--- config.mk ---
export PLATFORM = ihp-sg13g2
export DESIGN_NAME = fb_seq_div
export DESIGN_NICKNAME = d
export VERILOG_FILES = /design/src/rtl/fb_div_pkg.sv /design/src/rtl/fb_addsub_unit.sv /design/src/rtl/fb_seq_div.sv
export SDC_FILE = /design/constraint.sdc
export NUM_CORES = 1
export LEC_CHECK = 0
export BUFFER_PORTS_ARGS = -buffer_cell sg13g2_buf_1
export CAP_MARGIN = 5
export CORE_MARGIN = 20
export CORE_UTILIZATION = 51
export DETAILED_ROUTE_END_ITERATION = 10
export PLACE_DENSITY = 0.78
export SETUP_SLACK_MARGIN = 0.05
export SKIP_LAST_GASP = 1
export SYNTH_ARGS = -nofsm -noshare
export SYNTH_HDL_FRONTEND = slang
export SYNTH_SLANG_ARGS = --single-unit
--- constraint.sdc ---
create_clock -name clk -period 1.05 [get_ports clk]
set_input_delay 0.0525 -clock clk [delete_from_list [all_inputs] [get_ports clk]]
set_output_delay 0.0525 -clock clk [all_outputs]
set_load 0.05 [all_outputs]
--- src/rtl/fb_div_pkg.sv ---
// Shared definitions for the fb_seq_div sequential divider:
// FSM state encoding, default operand width and counter sizing.
package fb_div_pkg;

  localparam int DEFAULT_WIDTH = 4;

  typedef enum logic [1:0] {
    S_IDLE = 2'd0,
    S_CALC = 2'd1,
    S_DONE = 2'd2
  } state_e;

  // Plain-vector aliases of the state encoding, used by the FSM register.
  localparam logic [1:0] IDLE = S_IDLE;
  localparam logic [1:0] CALC = S_CALC;
  localparam logic [1:0] DONE = S_DONE;

  // Width of a down-counter that must hold the value w.
  function automatic int cnt_width(input int w);
    return $clog2(w + 1);
  endfunction

endpackage

--- src/rtl/fb_addsub_unit.sv ---
// N-bit ripple-carry adder/subtractor built from full adders.
// sub=1 inverts b and forces carry-in to 1, so s = a - b and cout=1 means no borrow.
module fb_addsub_unit #(
  parameter int N = 4
) (
  input  logic [N-1:0] a,
  input  logic [N-1:0] b,
  input  logic         sub,
  output logic [N-1:0] s,
  output logic         cout
);

  logic [N:0]   c;
  logic [N-1:0] bx;

  assign bx   = b ^ {N{sub}};
  assign c[0] = sub;

  // One full adder per bit, carry rippling upward.
  for (genvar i = 0; i < N; i++) begin : g_fa
    assign s[i]   = a[i] ^ bx[i] ^ c[i];
    assign c[i+1] = (a[i] & bx[i]) | (c[i] & (a[i] ^ bx[i]));
  end

  assign cout = c[N];

endmodule

--- src/rtl/fb_seq_div.sv ---
// Multi-cycle restoring divider: one trial subtraction per clock.
// Handshake: start is accepted only in IDLE or DONE; busy is high during the
// WIDTH CALC cycles; done pulses for one cycle when quotient/remainder/div_by_zero
// are updated, and those results hold until the next accepted start.
// Optional build macro FB_DIV_SIGNED_EN selects two's-complement operands.
module fb_seq_div
  import fb_div_pkg::*;
#(
  parameter int WIDTH = DEFAULT_WIDTH
) (
  input  logic             clk,
  input  logic             rst_n,
  input  logic             start,
  input  logic [WIDTH-1:0] dividend,
  input  logic [WIDTH-1:0] divisor,
  output logic             busy,
  output logic             done,
  output logic [WIDTH-1:0] quotient,
  output logic [WIDTH-1:0] remainder,
  output logic             div_by_zero,
  output logic [1:0]       dbg_state
);

  localparam int CW = cnt_width(WIDTH);

  logic [1:0]       state;
  logic [WIDTH:0]   a_reg;
  logic [WIDTH-1:0] q_reg;
  logic [WIDTH-1:0] d_reg;
  logic [CW-1:0]    cnt;

  logic [WIDTH:0]   a_sh;
  logic [WIDTH:0]   trial;
  logic             trial_cout;
  logic [WIDTH:0]   a_step;
  logic [WIDTH-1:0] q_step;

  logic [WIDTH-1:0] dvd_mag;
  logic [WIDTH-1:0] dvs_mag;
  logic [WIDTH-1:0] fin_q;
  logic [WIDTH-1:0] fin_r;

  // Left shift of {A,Q}: the top bit of Q moves into the bottom of A.
  assign a_sh = {a_reg[WIDTH-1:0], q_reg[WIDTH-1]};

  fb_addsub_unit #(.N(WIDTH + 1)) u_trial (
    .a    (a_sh),
    .b    ({1'b0, d_reg}),
    .sub  (1'b1),
    .s    (trial),
    .cout (trial_cout)
  );

  // No borrow: keep the difference and record a 1 quotient bit.
  assign a_step = trial_cout ? trial : a_sh;
  assign q_step = {q_reg[WIDTH-2:0], trial_cout};

`ifdef FB_DIV_SIGNED_EN
  logic             neg_q;
  logic             neg_r;
  logic [WIDTH-1:0] neg0_in;
  logic [WIDTH-1:0] neg1_in;
  logic [WIDTH-1:0] neg0_out;
  logic [WIDTH-1:0] neg1_out;
  logic             neg0_cout_unused;
  logic             neg1_cout_unused;

  // The negators take magnitudes at accept time and sign-correct on the last
  // CALC step; those never coincide, so the inputs are muxed on state.
  assign neg0_in = (state == CALC) ? q_step : dividend;
  assign neg1_in = (state == CALC) ? a_step[WIDTH-1:0] : divisor;

  fb_addsub_unit #(.N(WIDTH)) u_neg0 (
    .a    ('0),
    .b    (neg0_in),
    .sub  (1'b1),
    .s    (neg0_out),
    .cout (neg0_cout_unused)
  );

  fb_addsub_unit #(.N(WIDTH)) u_neg1 (
    .a    ('0),
    .b    (neg1_in),
    .sub  (1'b1),
    .s    (neg1_out),
    .cout (neg1_cout_unused)
  );

  assign dvd_mag = dividend[WIDTH-1] ? neg0_out : dividend;
  assign dvs_mag = divisor[WIDTH-1]  ? neg1_out : divisor;
  assign fin_q   = neg_q ? neg0_out : q_step;
  assign fin_r   = neg_r ? neg1_out : a_step[WIDTH-1:0];

  // Result sign flags captured when a non-zero divide is accepted.
  always_ff @(posedge clk) begin
    if (!rst_n) begin
      neg_q <= 1'b0;
      neg_r <= 1'b0;
    end else if (start && (state != CALC) && (divisor != '0)) begin
      neg_q <= dividend[WIDTH-1] ^ divisor[WIDTH-1];
      neg_r <= dividend[WIDTH-1];
    end
  end
`else
  assign dvd_mag = dividend;
  assign dvs_mag = divisor;
  assign fin_q   = q_step;
  assign fin_r   = a_step[WIDTH-1:0];
`endif

  // Control FSM, iteration datapath and result registers.
  always_ff @(posedge clk) begin
    if (!rst_n) begin
      state       <= IDLE;
      a_reg       <= '0;
      q_reg       <= '0;
      d_reg       <= '0;
      cnt         <= '0;
      quotient    <= '0;
      remainder   <= '0;
      div_by_zero <= 1'b0;
    end else begin
      case (state)
        IDLE, DONE: begin
          state <= IDLE;
          if (start) begin
            if (divisor == '0) begin
              state       <= DONE;
              quotient    <= '1;
              remainder   <= dividend;
              div_by_zero <= 1'b1;
            end else begin
              state <= CALC;
              d_reg <= dvs_mag;
              a_reg <= '0;
              q_reg <= dvd_mag;
              cnt   <= CW'(WIDTH);
            end
          end
        end
        CALC: begin
          a_reg <= a_step;
          q_reg <= q_step;
          cnt   <= cnt - CW'(1);
          if (cnt == CW'(1)) begin
            state       <= DONE;
            quotient    <= fin_q;
            remainder   <= fin_r;
            div_by_zero <= 1'b0;
          end
        end
        default: state <= IDLE;
      endcase
    end
  end

  assign busy      = (state == CALC);
  assign done      = (state == DONE);
  assign dbg_state = state;

endmodule

--- ihp-sg13g2_excerpts/config.mk ---
# Excerpt of ihp-sg13g2/config.mk
# The design's config.mk overrides what is set with ?=.
export DONT_USE_CELLS += \
sg13g2_lgcp_1 \
sg13g2_sighold \
sg13g2_slgcp_1 \
sg13g2_dfrbp_2
export MIN_ROUTING_LAYER    ?= Metal2
export MAX_ROUTING_LAYER    ?= Metal5
--- ihp-sg13g2_excerpts/tech.lef ---
# Excerpt of ihp-sg13g2/lef/sg13g2_tech.lef
LAYER Metal2
  TYPE ROUTING ;
  DIRECTION VERTICAL ;
  PITCH 0.48 ;
  WIDTH 0.20 ;
END Metal2
LAYER Metal3
  TYPE ROUTING ;
  DIRECTION HORIZONTAL ;
  PITCH 0.42 ;
  WIDTH 0.20 ;
END Metal3
LAYER Metal4
  TYPE ROUTING ;
  DIRECTION VERTICAL ;
  PITCH 0.48 ;
  WIDTH 0.20 ;
END Metal4
LAYER Metal5
  TYPE ROUTING ;
  DIRECTION HORIZONTAL ;
  PITCH 0.42 ;
  WIDTH 0.20 ;
END Metal5
# Excerpt of ihp-sg13g2/lef/sg13g2_stdcell.lef
SITE CoreSite
  CLASS CORE ;
  SIZE 0.48 BY 3.78 ;
END CoreSite
--- ihp-sg13g2_excerpts/setRC.tcl ---
# Excerpt of ihp-sg13g2/setRC.tcl
# kohm/um and pF/um, for estimates until the routed wires are extracted.
set_layer_rc -layer Metal2 -resistance 2.53519E-03 -capacitance 1.69121E-04
set_layer_rc -layer Metal3 -resistance 1.54329E-03 -capacitance 1.82832E-04
set_layer_rc -layer Metal4 -resistance 6.31424E-04 -capacitance 1.66454E-04
set_layer_rc -layer Metal5 -resistance 6.84051E-04 -capacitance 8.57431E-05
set_wire_rc -signal -resistance 2.07259E-03 -capacitance 1.73072E-04
set_wire_rc -clock -resistance 2.48603E-03 -capacitance 1.44812E-04
--- ihp-sg13g2_excerpts/cells.lib ---
/* An excerpt, not the whole library; the values are those that the flow read. It holds, for a
   selection of cell families, the type with the most total area after synthesis. Some cells of the
   worst setup path after synthesis are included. Some of that path's arcs have their delay table,
   in full. Where several tables fit an arc's edges, the slowest sets its delay; tables that set no
   delay on this path are left out. Other cells, attributes and tables are omitted. */
/* ihp-sg13g2/lib/sg13g2_stdcell_typ_1p20V_25C.lib */
library (sg13g2_stdcell_typ_1p20V_25C) {
  delay_model : table_lookup;
  capacitive_load_unit (1,pf);
  leakage_power_unit : "1pW";
  time_unit : "1ns";
  voltage_unit : "1V";
  nom_temperature : 25;
  nom_voltage : 1.2;
  operating_conditions (sg13g2_stdcell_typ_1p20V_25C) {
    process : 1;
    temperature : 25;
    voltage : 1.2;
  }
  lu_table_template (TIMING_DELAY_7x7ds1) {
    variable_1 : input_net_transition;
    variable_2 : total_output_net_capacitance;
  }
  cell (sg13g2_a21o_1) {
    area : 12.7008;
    pin (X) {
      direction : "output";
      function : "((A1*A2)+B1)";
      max_capacitance : 0.3;
      timing () {
        related_pin : "A2";
        timing_sense : positive_unate;
        timing_type : combinational;
        when : "!B1";
        cell_rise (TIMING_DELAY_7x7ds1) {
          index_1 ("0.0186, 0.0966, 0.174, 0.3294, 0.6408, 1.263, 2.5074");
          index_2 ("0.001, 0.0234, 0.039, 0.0648, 0.108, 0.18, 0.3");
          values ( \
            "0.0846909, 0.155278, 0.199183, 0.271057, 0.390935, 0.59023, 0.922085", \
            "0.117911, 0.188922, 0.232824, 0.304773, 0.424575, 0.62442, 0.95584", \
            "0.142171, 0.214277, 0.258252, 0.330322, 0.450171, 0.649512, 0.981379", \
            "0.17877, 0.252846, 0.296815, 0.3688, 0.488619, 0.687889, 1.01985", \
            "0.232075, 0.311295, 0.355585, 0.427341, 0.546953, 0.74658, 1.07855", \
            "0.304253, 0.394796, 0.439326, 0.510855, 0.629981, 0.829792, 1.16153", \
            "0.400099, 0.509819, 0.556676, 0.629451, 0.749362, 0.949057, 1.28164" \
          );
        }
      }
    }
    pin (A1) {
      direction : "input";
      capacitance : 0.00271758;
    }
    pin (A2) {
      direction : "input";
      capacitance : 0.00280734;
    }
    pin (B1) {
      direction : "input";
      capacitance : 0.00263163;
    }
  }
  cell (sg13g2_a21oi_1) {
    area : 9.072;
    cell_leakage_power : 114.477;
    pin (Y) {
      direction : "output";
      function : "!((A1*A2)+B1)";
      max_capacitance : 0.3;
    }
    pin (A1) {
      direction : "input";
      capacitance : 0.00301392;
    }
    pin (A2) {
      direction : "input";
      capacitance : 0.00304949;
    }
    pin (B1) {
      direction : "input";
      capacitance : 0.00287829;
    }
  }
  cell (sg13g2_dfrbpq_1) {
    area : 48.9888;
    cell_leakage_power : 510.516;
    pin (Q) {
      direction : "output";
      function : "IQ";
      max_capacitance : 0.3;
    }
    pin (CLK) {
      direction : "input";
      capacitance : 0.00276968;
    }
    pin (D) {
      direction : "input";
      capacitance : 0.00141962;
    }
    pin (RESET_B) {
      direction : "input";
      capacitance : 0.00508666;
    }
    ff (IQ,IQN) {
      clear : "RESET_B'";
      clocked_on : "CLK";
      next_state : "D";
    }
  }
  cell (sg13g2_nand2_1) {
    area : 7.2576;
    cell_leakage_power : 81.2456;
    pin (Y) {
      direction : "output";
      function : "!(A*B)";
      max_capacitance : 0.3;
    }
    pin (A) {
      direction : "input";
      capacitance : 0.00288593;
    }
    pin (B) {
      direction : "input";
      capacitance : 0.00297812;
    }
  }
  cell (sg13g2_nand2b_1) {
    area : 9.072;
    pin (Y) {
      direction : "output";
      function : "!(!A_N*B)";
      max_capacitance : 0.3;
      timing () {
        related_pin : "B";
        timing_sense : negative_unate;
        timing_type : combinational;
        cell_fall (TIMING_DELAY_7x7ds1) {
          index_1 ("0.0186, 0.0966, 0.174, 0.3294, 0.6408, 1.263, 2.5074");
          index_2 ("0.001, 0.0234, 0.039, 0.0648, 0.108, 0.18, 0.3");
          values ( \
            "0.0378554, 0.132506, 0.196462, 0.302053, 0.478916, 0.773413, 1.26427", \
            "0.0611691, 0.167966, 0.232847, 0.338875, 0.515902, 0.81089, 1.30158", \
            "0.0754259, 0.198831, 0.266945, 0.37446, 0.551809, 0.846785, 1.33795", \
            "0.0940075, 0.24977, 0.326231, 0.441276, 0.622631, 0.918241, 1.40941", \
            "0.118875, 0.329258, 0.423382, 0.556032, 0.754215, 1.0608, 1.55492", \
            "0.15409, 0.447406, 0.570418, 0.737968, 0.97323, 1.31611, 1.83709", \
            "0.205912, 0.609021, 0.783527, 1.00924, 1.31097, 1.72908, 2.32408" \
          );
        }
      }
    }
    pin (A_N) {
      direction : "input";
      capacitance : 0.00224218;
    }
    pin (B) {
      direction : "input";
      capacitance : 0.00302537;
    }
  }
  cell (sg13g2_nor2_1) {
    area : 7.2576;
    cell_leakage_power : 82.9235;
    pin (Y) {
      direction : "output";
      function : "!(A+B)";
      max_capacitance : 0.3;
      timing () {
        related_pin : "B";
        timing_sense : negative_unate;
        timing_type : combinational;
        cell_rise (TIMING_DELAY_7x7ds1) {
          index_1 ("0.0186, 0.0966, 0.174, 0.3294, 0.6408, 1.263, 2.5074");
          index_2 ("0.001, 0.0234, 0.039, 0.0648, 0.108, 0.18, 0.3");
          values ( \
            "0.0354437, 0.167884, 0.257977, 0.406183, 0.654438, 1.06774, 1.75696", \
            "0.0583183, 0.203188, 0.293381, 0.442158, 0.690831, 1.10461, 1.79402", \
            "0.0706742, 0.236449, 0.327929, 0.476635, 0.725244, 1.14, 1.82824", \
            "0.0875366, 0.294866, 0.395804, 0.54924, 0.798443, 1.21217, 1.90141", \
            "0.110238, 0.382659, 0.507416, 0.682432, 0.944948, 1.36212, 2.05097", \
            "0.139966, 0.503209, 0.664244, 0.885028, 1.19355, 1.64636, 2.34522", \
            "0.178398, 0.659607, 0.878351, 1.16965, 1.5666, 2.11326, 2.89652" \
          );
        }
      }
    }
    pin (A) {
      direction : "input";
      capacitance : 0.00304068;
    }
    pin (B) {
      direction : "input";
      capacitance : 0.00291906;
    }
  }
  cell (sg13g2_o21ai_1) {
    area : 9.072;
    cell_leakage_power : 126.64;
    pin (Y) {
      direction : "output";
      function : "!((A1+A2)*B1)";
      max_capacitance : 0.3;
    }
    pin (A1) {
      direction : "input";
      capacitance : 0.00337155;
    }
    pin (A2) {
      direction : "input";
      capacitance : 0.0033406;
    }
    pin (B1) {
      direction : "input";
      capacitance : 0.00320963;
    }
  }
}
=== Word level (Yosys, flattened, before mapping) ===
Index checks and enable logic that the tools add are counted.

* Add/sub/neg operators: 1
* Bitwise gates (word level): 25
* Reduce and logical (&&, ||, !) cells: 7
* Eq/ne operators: 7
* Multiplexer cells: 26

{| class="wikitable"
|+ Operator list
! kind !! count
|-
| $mux 4 || 11
|-
| $pmux 4 s2 || 4
|-
| $and 1x1->1 || 9
|-
| $xor 1x1->1 || 8
|-
| $mux 2 || 3
|-
| $mux 3 || 2
|-
| $ne 2x2->1 const B || 3
|-
| $pmux 3 s2 || 1
|-
| $reduce_and 3->1 || 2
|-
| $not 4->5 || 1
|-
| $or 1x1->1 || 5
|-
| $logic_not 4->1 || 1
|-
| $pmux 2 s2 || 1
|-
| $reduce_and 4->1 || 1
|-
| $eq 3x1->1 const B || 1
|-
| $mux 1 || 3
|-
| $sub 3x1->3 const B || 1
|-
| $eq 2x1->1 const B || 1
|-
| $eq 2x2->1 const B || 1
|-
| $logic_not 2->1 || 1
|-
| $ne 2x1->1 const B || 1
|-
| $not 1->1 || 2
|-
| $pmux 1 s2 || 1
|-
| $reduce_bool 2->1 || 1
|-
| $reduce_or 2->1 || 1
|}

* Register bits: 26
* Output and inout bits: 13
* Word-level logic and storage cells: 74
* Input port bits: 11

=== Logic depth before layout (Yosys ltp) ===
* Depth after elaboration: 14
* Mapped depth: 7
* Depth with buffers taken out: 6

=== Modules after synthesis ===
Synthesis repeated with hierarchy kept, for this count alone.

* Cells, all modules: 227
* Area total of the unflattened synthesis: 3240.3 um^2

{| class="wikitable"
|+ Modules (own cells, without submodules)
! module !! instances !! sequential area each (um^2) !! area each (um^2) !! cells an instance
|-
| fb_seq_div || 1 || 1273.7 || 2364.0 || 140
|-
| fb_addsub_unit || 1 || 0.0 || 876.3 || 87
|}

=== Worst setup path after synthesis ===
OpenSTA, ideal clock, no wires.

* Path kind: reg-to-reg
* Start point: register state[0], in the netlist dbg_state[0]
* End point: register cnt[1]
* Data required time: 0.926 ns
* Buffers on the path: 2
* Cell stages (with the launch flop): 8
* Setup slack: -0.232 ns
* Data arrival time: 1.158 ns
* Library setup time: 0.124 ns
* Clock period less this slack: 1.282 ns
* Cell sequence: dfrbpq_1 > nand2b_1 > buf_2 > inv_8 > buf_1 > a21o_1 > a22oi_1 > nor2_1

* Elaborated cells between the ends (all ways): 9
* Those cells by class: eq/ne: 4; mux: 1; reduce/logical: 4

{| class="wikitable"
|+ RTL lines
! item !! RTL line !! RTL
|-
| start, declared || fb_seq_div.sv:26 || <nowiki>logic [1:0] state;</nowiki>
|-
| start signal, assigned || fb_seq_div.sv:114 || <nowiki>state <= IDLE;</nowiki>
|-
| start signal, assigned || fb_seq_div.sv:125 || <nowiki>state <= IDLE;</nowiki>
|-
| start signal, assigned || fb_seq_div.sv:128 || <nowiki>state <= DONE;</nowiki>
|-
| $eq 2x1->1 * || - ||
|-
| via busy || fb_seq_div.sv:16 || <nowiki>output logic busy,</nowiki>
|-
| $reduce_bool 2->1 (no source line) || - ||
|-
| $reduce_and 3->1 (no source line) || - ||
|-
| end signal, assigned || fb_seq_div.sv:137 || <nowiki>cnt <= CW'(WIDTH);</nowiki>
|-
| end signal, assigned || fb_seq_div.sv:144 || <nowiki>cnt <= cnt - CW'(1);</nowiki>
|-
| end, declared || fb_seq_div.sv:30 || <nowiki>logic [CW-1:0] cnt;</nowiki>
|}

Mark *: on every way through the listed nets, which the timed path passes. The rest lies on a longest branch.
A chain may end at the register's enable or synchronous reset.

=== Worst setup path after layout ===
* Start point: register d_reg[1]
* End point: register remainder[3]

* Cells in the longest elaborated chain, start to end: 13
* Elaborated cells between the ends (all ways): 15
* Those cells by class: mux: 3; bitwise: 12

{| class="wikitable"
|+ Ends and longest elaborated chain
! item !! RTL line !! RTL
|-
| start, declared || fb_seq_div.sv:29 || <nowiki>logic [WIDTH-1:0] d_reg;</nowiki>
|-
| start signal, assigned || fb_seq_div.sv:134 || <nowiki>d_reg <= dvs_mag;</nowiki>
|-
| $not 4->5 (no source line) * || - ||
|-
| $xor 1x1->1 || fb_addsub_unit.sv:22 || <nowiki>assign c[i+1] = (a[i] & bx[i]) | (c[i] & (a[i] ^ bx[i]));</nowiki>
|-
| $and 1x1->1 || fb_addsub_unit.sv:22 ||
|-
| $or 1x1->1 * || fb_addsub_unit.sv:22 ||
|-
| $and 1x1->1 * || fb_addsub_unit.sv:22 ||
|-
| $or 1x1->1 * || fb_addsub_unit.sv:22 ||
|-
| $and 1x1->1 || fb_addsub_unit.sv:22 ||
|-
| $or 1x1->1 || fb_addsub_unit.sv:22 ||
|-
| $and 1x1->1 || fb_addsub_unit.sv:22 ||
|-
| $or 1x1->1 || fb_addsub_unit.sv:22 ||
|-
| $mux 4 * || fb_seq_div.sv:55 || <nowiki>assign a_step = trial_cout ? trial : a_sh;</nowiki>
|-
| $mux 4 * || fb_seq_div.sv:145 || <nowiki>if (cnt == CW'(1)) begin</nowiki>
|-
| $pmux 4 s2 * || fb_seq_div.sv:123 || <nowiki>case (state)</nowiki>
|-
| end signal, assigned || fb_seq_div.sv:130 || <nowiki>remainder <= dividend;</nowiki>
|-
| end signal, assigned || fb_seq_div.sv:148 || <nowiki>remainder <= fin_r;</nowiki>
|-
| end, declared || fb_seq_div.sv:19 || <nowiki>output logic [WIDTH-1:0] remainder,</nowiki>
|}

Mark *: on every way between the ends. The rest lies on a longest branch, timed or not. The select of a mux whose other input is x is not followed.

=== The excerpt's cells in the synthesized netlist ===
{| class="wikitable"
|+ Instances and area
! cell type !! count !! area (um^2)
|-
| dfrbpq_1 || 26 || 1273.7
|-
| a21oi_1 || 22 || 199.6
|-
| o21ai_1 || 21 || 190.5
|-
| nand2_1 || 18 || 130.6
|-
| nor2_1 || 14 || 101.6
|-
| nand2b_1 || 6 || 54.4
|-
| a21o_1 || 2 || 25.4
|-
| other types (30) || 71 || 810.9
|-
| total || 180 || 2786.8
|}

=== Worst setup path after synthesis, arc by arc ===
OpenSTA, ideal clock, no wires.

* Path kind: reg-to-reg
* Launch clock arrival: 0.0000 ns

{| class="wikitable"
|+ Arcs
! cell type !! timing arc !! transitions !! input slew (ns) !! output load (pF) !! arc delay (ns)
|-
| dfrbpq_1 || CLK->Q || rise->rise || 0.0000 || 0.0591 || 0.3119
|-
| nand2b_1 || B->Y || rise->fall || 0.2463 || 0.0026 || 0.0938
|-
| buf_2 || A->X || fall->fall || 0.0562 || 0.0504 || 0.1447
|-
| inv_8 || A->Y || fall->rise || 0.0875 || 0.0247 || 0.0404
|-
| buf_1 || A->X || rise->rise || 0.0322 || 0.0770 || 0.2706
|-
| a21o_1 || A2->X || rise->rise || 0.3200 || 0.0032 || 0.1837
|-
| a22oi_1 || B1->Y || rise->fall || 0.0351 || 0.0028 || 0.0526
|-
| nor2_1 || B->Y || fall->rise || 0.0941 || 0.0014 || 0.0602
|}

* Data arrival time: 1.1580 ns
* Data required time: 0.9257 ns
* Setup slack: -0.2323 ns

==> impl_metrics.yaml <==
status:
  status: "finished with violations"
  violations: "setup timing"
clocking:
  holdBufCountCts: 0
  cts_sinks: 26
  clkTransAtPathRegs_ns: 0.05
  clk_latency_ns: 0.20
  root_buffer: "buf_4"
  htreeDepth: 2
  clockBufferDepth: 2
  cts_tree: "done"
  cts_buffers: 5
critical_path:
  cp-startpoint: "d_reg[1]$_SDFFE_PN0P_"
  critPathSlowestCell: "dfrbpq_2"
  required_ns: 1.11
  cp_common_cell: "a221oi_1"
  crit_buf_inv: 0
  crit_chain: "nor2b_2 > a21oi_1 > a221oi_1 > xnor2_1 > mux2_1 > a221oi_1"
  arrival_ns: 1.21
  cpLargestDelayFamily: "compound AO/OA/AOI/OAI gates"
  max_stage_delay_ns: 0.21
  cp-end-kind: "register"
  crit_type: "register to register"
  r2r-start: "d_reg[1]$_SDFFE_PN0P_"
  critPathLaunchType: "register"
  crit_path_max_fanout: 5
hold_path:
  hold_start: "divisor[2]"
  hold_path_class: "input port to register"
detailed_routing:
  via_per_inst: 5.75
  dr_total_vias: 1611
  drtPass1Iterations: 4
  wl_metal4_um: 437
  metal2_length_um: 3390
  wl_per_cell_um: 21.9
  drtAntennaViolNets: 0
  wirelength_um: 6130
  drc: 0
  wl_metal3_um: 2290
  first_iter_violations: 126
  top_layer: "Metal5"
place:
  dpl.hpwl_um: 4710
  placed_area_um2: 3390
  io_buffers: 23
  gp_congestion: 0.472
global_route:
  grt_pass1_wl_um: 9310
  grt_use_total_pct: 6.59
  grt_antenna_before_repair: 0
  grt_max_degree: 9
  grt_pass1_vias: 1532
  overflow: 0
yosys:
  synth-seq-cells: 26
  synth.distinct_cells: 37
  synth_warnings: 1
  synth_top_flop_cell: "dfrbpq_1"
  netlist_area_um2: 2790
  ys_seq_area_share_pct: 45.7
  avgSynthCellArea_um2: 15.5
  synthCells: 180
sta:
  hold_viol_final: 0
  finClkSkew_ns: 0.00560
  drv_slew: 0
  finalSetupViolations: 9
  fmax_ghz: 0.864
  relSlewSlack_pct: 90.8
  drv_fanout: 0
  worst_slack_ns: -0.108
  timing.final.crit_share_pct: 110
  rsz0062_at_grt: "true"
  tightest_slew_ns: 0.232
  layout_min_cycle_time_ns: 1.16
floorplanning:
  start_util_pct: 55.8
  core_um2: 5000
  die_y_um: 114
  placementRows: 18
  nWellTaps: 0
  die-area_um2: 13000
  fp.dieW_um: 114
  io_pins: 24
layout:
  final_common_cell: "buf_1"
  layout_common_cells: "buf_1 (55), tiehi (26), o21ai_1 (21), dfrbpq_1 (20), a21oi_1 (18)"
  area_growth_pct: 33.0
  drive_gt1_share_pct: 21.1
  antenna_cells: 0
  nets: 290
  utilization_pct: 74.2
  stdcell_area_um2: 3710
power:
  ir_drop_mv: 8.97
  power_density_nw_per_um2: 615
  cellLeakagePower_nw: 99.5
flow_run:
  maxCapViolCount: 0
## worst paths after layout
kind | cells after the start | slack (ns) | end
max reg2reg | 6 | -0.11 | remainder[3]$_SDFFE_PN0P_
max | 6 | -0.11 | remainder[3]$_SDFFE_PN0P_
min reg2reg | 2 | 0.30 | quotient[3]$_SDFFE_PN0P_
min | 3 | 0.06 | d_reg[2]$_SDFFE_PN0P_
## where the power goes
group	switching [mW]	internal, mW
sequential	0.0333	1.42
combinational	0.243	0.176
clock	0.220	0.193
total	0.496	1.78
## through the flow
stage | setup WS, ns | TNS, ns | hold WS (ns) | power (mW) | cells
2_1_floorplan | -0.0820 | -0.0820 | 0.158 | 1.71 | 205
3_3_place_gp | -0.0560 | -0.216 | 0.241 | 1.80 | 261
3_5_place_dp | -0.0952 | -0.502 | 0.268 | 1.82 | 261
4_1_cts | -0.103 | -0.570 | 0.0500 | 2.26 | 273
5_1_grt | -0.202 | -1.40 | 0.0575 | 2.38 | 280
6_report | -0.108 | -0.616 | 0.0597 | 2.28 | 280
## repair_timing
action,4_1_cts,5_1_grt
gates resized for setup,13,18
setup buffers,4,7
pin swaps,8,16
endpoints found under the setup margin,17,21
## tightest hold or removal path, stage by stage
cell and delay (ns):
buf_1 0.07, nand2_1 0.05, a21oi_1 0.05
## metal layers
layer / vias to the layer above / track usage, %
Metal2: 706 / 18.8
Metal1: 830 / -
Metal3: 73 / 8.80
Metal4: 2 / 0.113
Metal5: - / 0
## synthesized netlist by cell type, drive strengths merged (4+ instances only)
cell type / n / area share, %
a21oi: 24 / 8.2
a221oi: 4 / 2.1
a22oi: 4 / 1.6
and2: 4 / 1.3
buf: 7 / 3.4
dfrbpq: 26 / 46
inv: 9 / 2.4
nand2: 19 / 5.1
nand2b: 7 / 2.5
nand3: 6 / 2.0
nor2: 16 / 4.4
nor2b: 6 / 2.2
nor3: 4 / 1.3
nor4: 5 / 2.7
o21ai: 21 / 6.8
## cells by family (layout without fill, tap and decap cells)
family / count (synthesis) / after routing / synth area share, %
AOI/OAI and AO/OA: 55 / 55 / 19.6
xor gates and xnor gates: 3 / 3 / 1.56
buffers and inverters: 16 / 91 / 5.79
DFF: 26 / 26 / 45.7
muxes: 1 / 1 / 0.651
other: 1 / 26 / 0.260
and+or+nand+nor: 78 / 78 / 26.4
## cell type report
class,count,area [um^2]
clock buffer,6,79.8
fill,238,1290
timing repair buffer,74,650
tie,26,189
clock inverter,2,10.9
multi-input combinational,137,1430
inverter,9,67.1
sequential,26,1280
(Power assumes the default switching activity.)
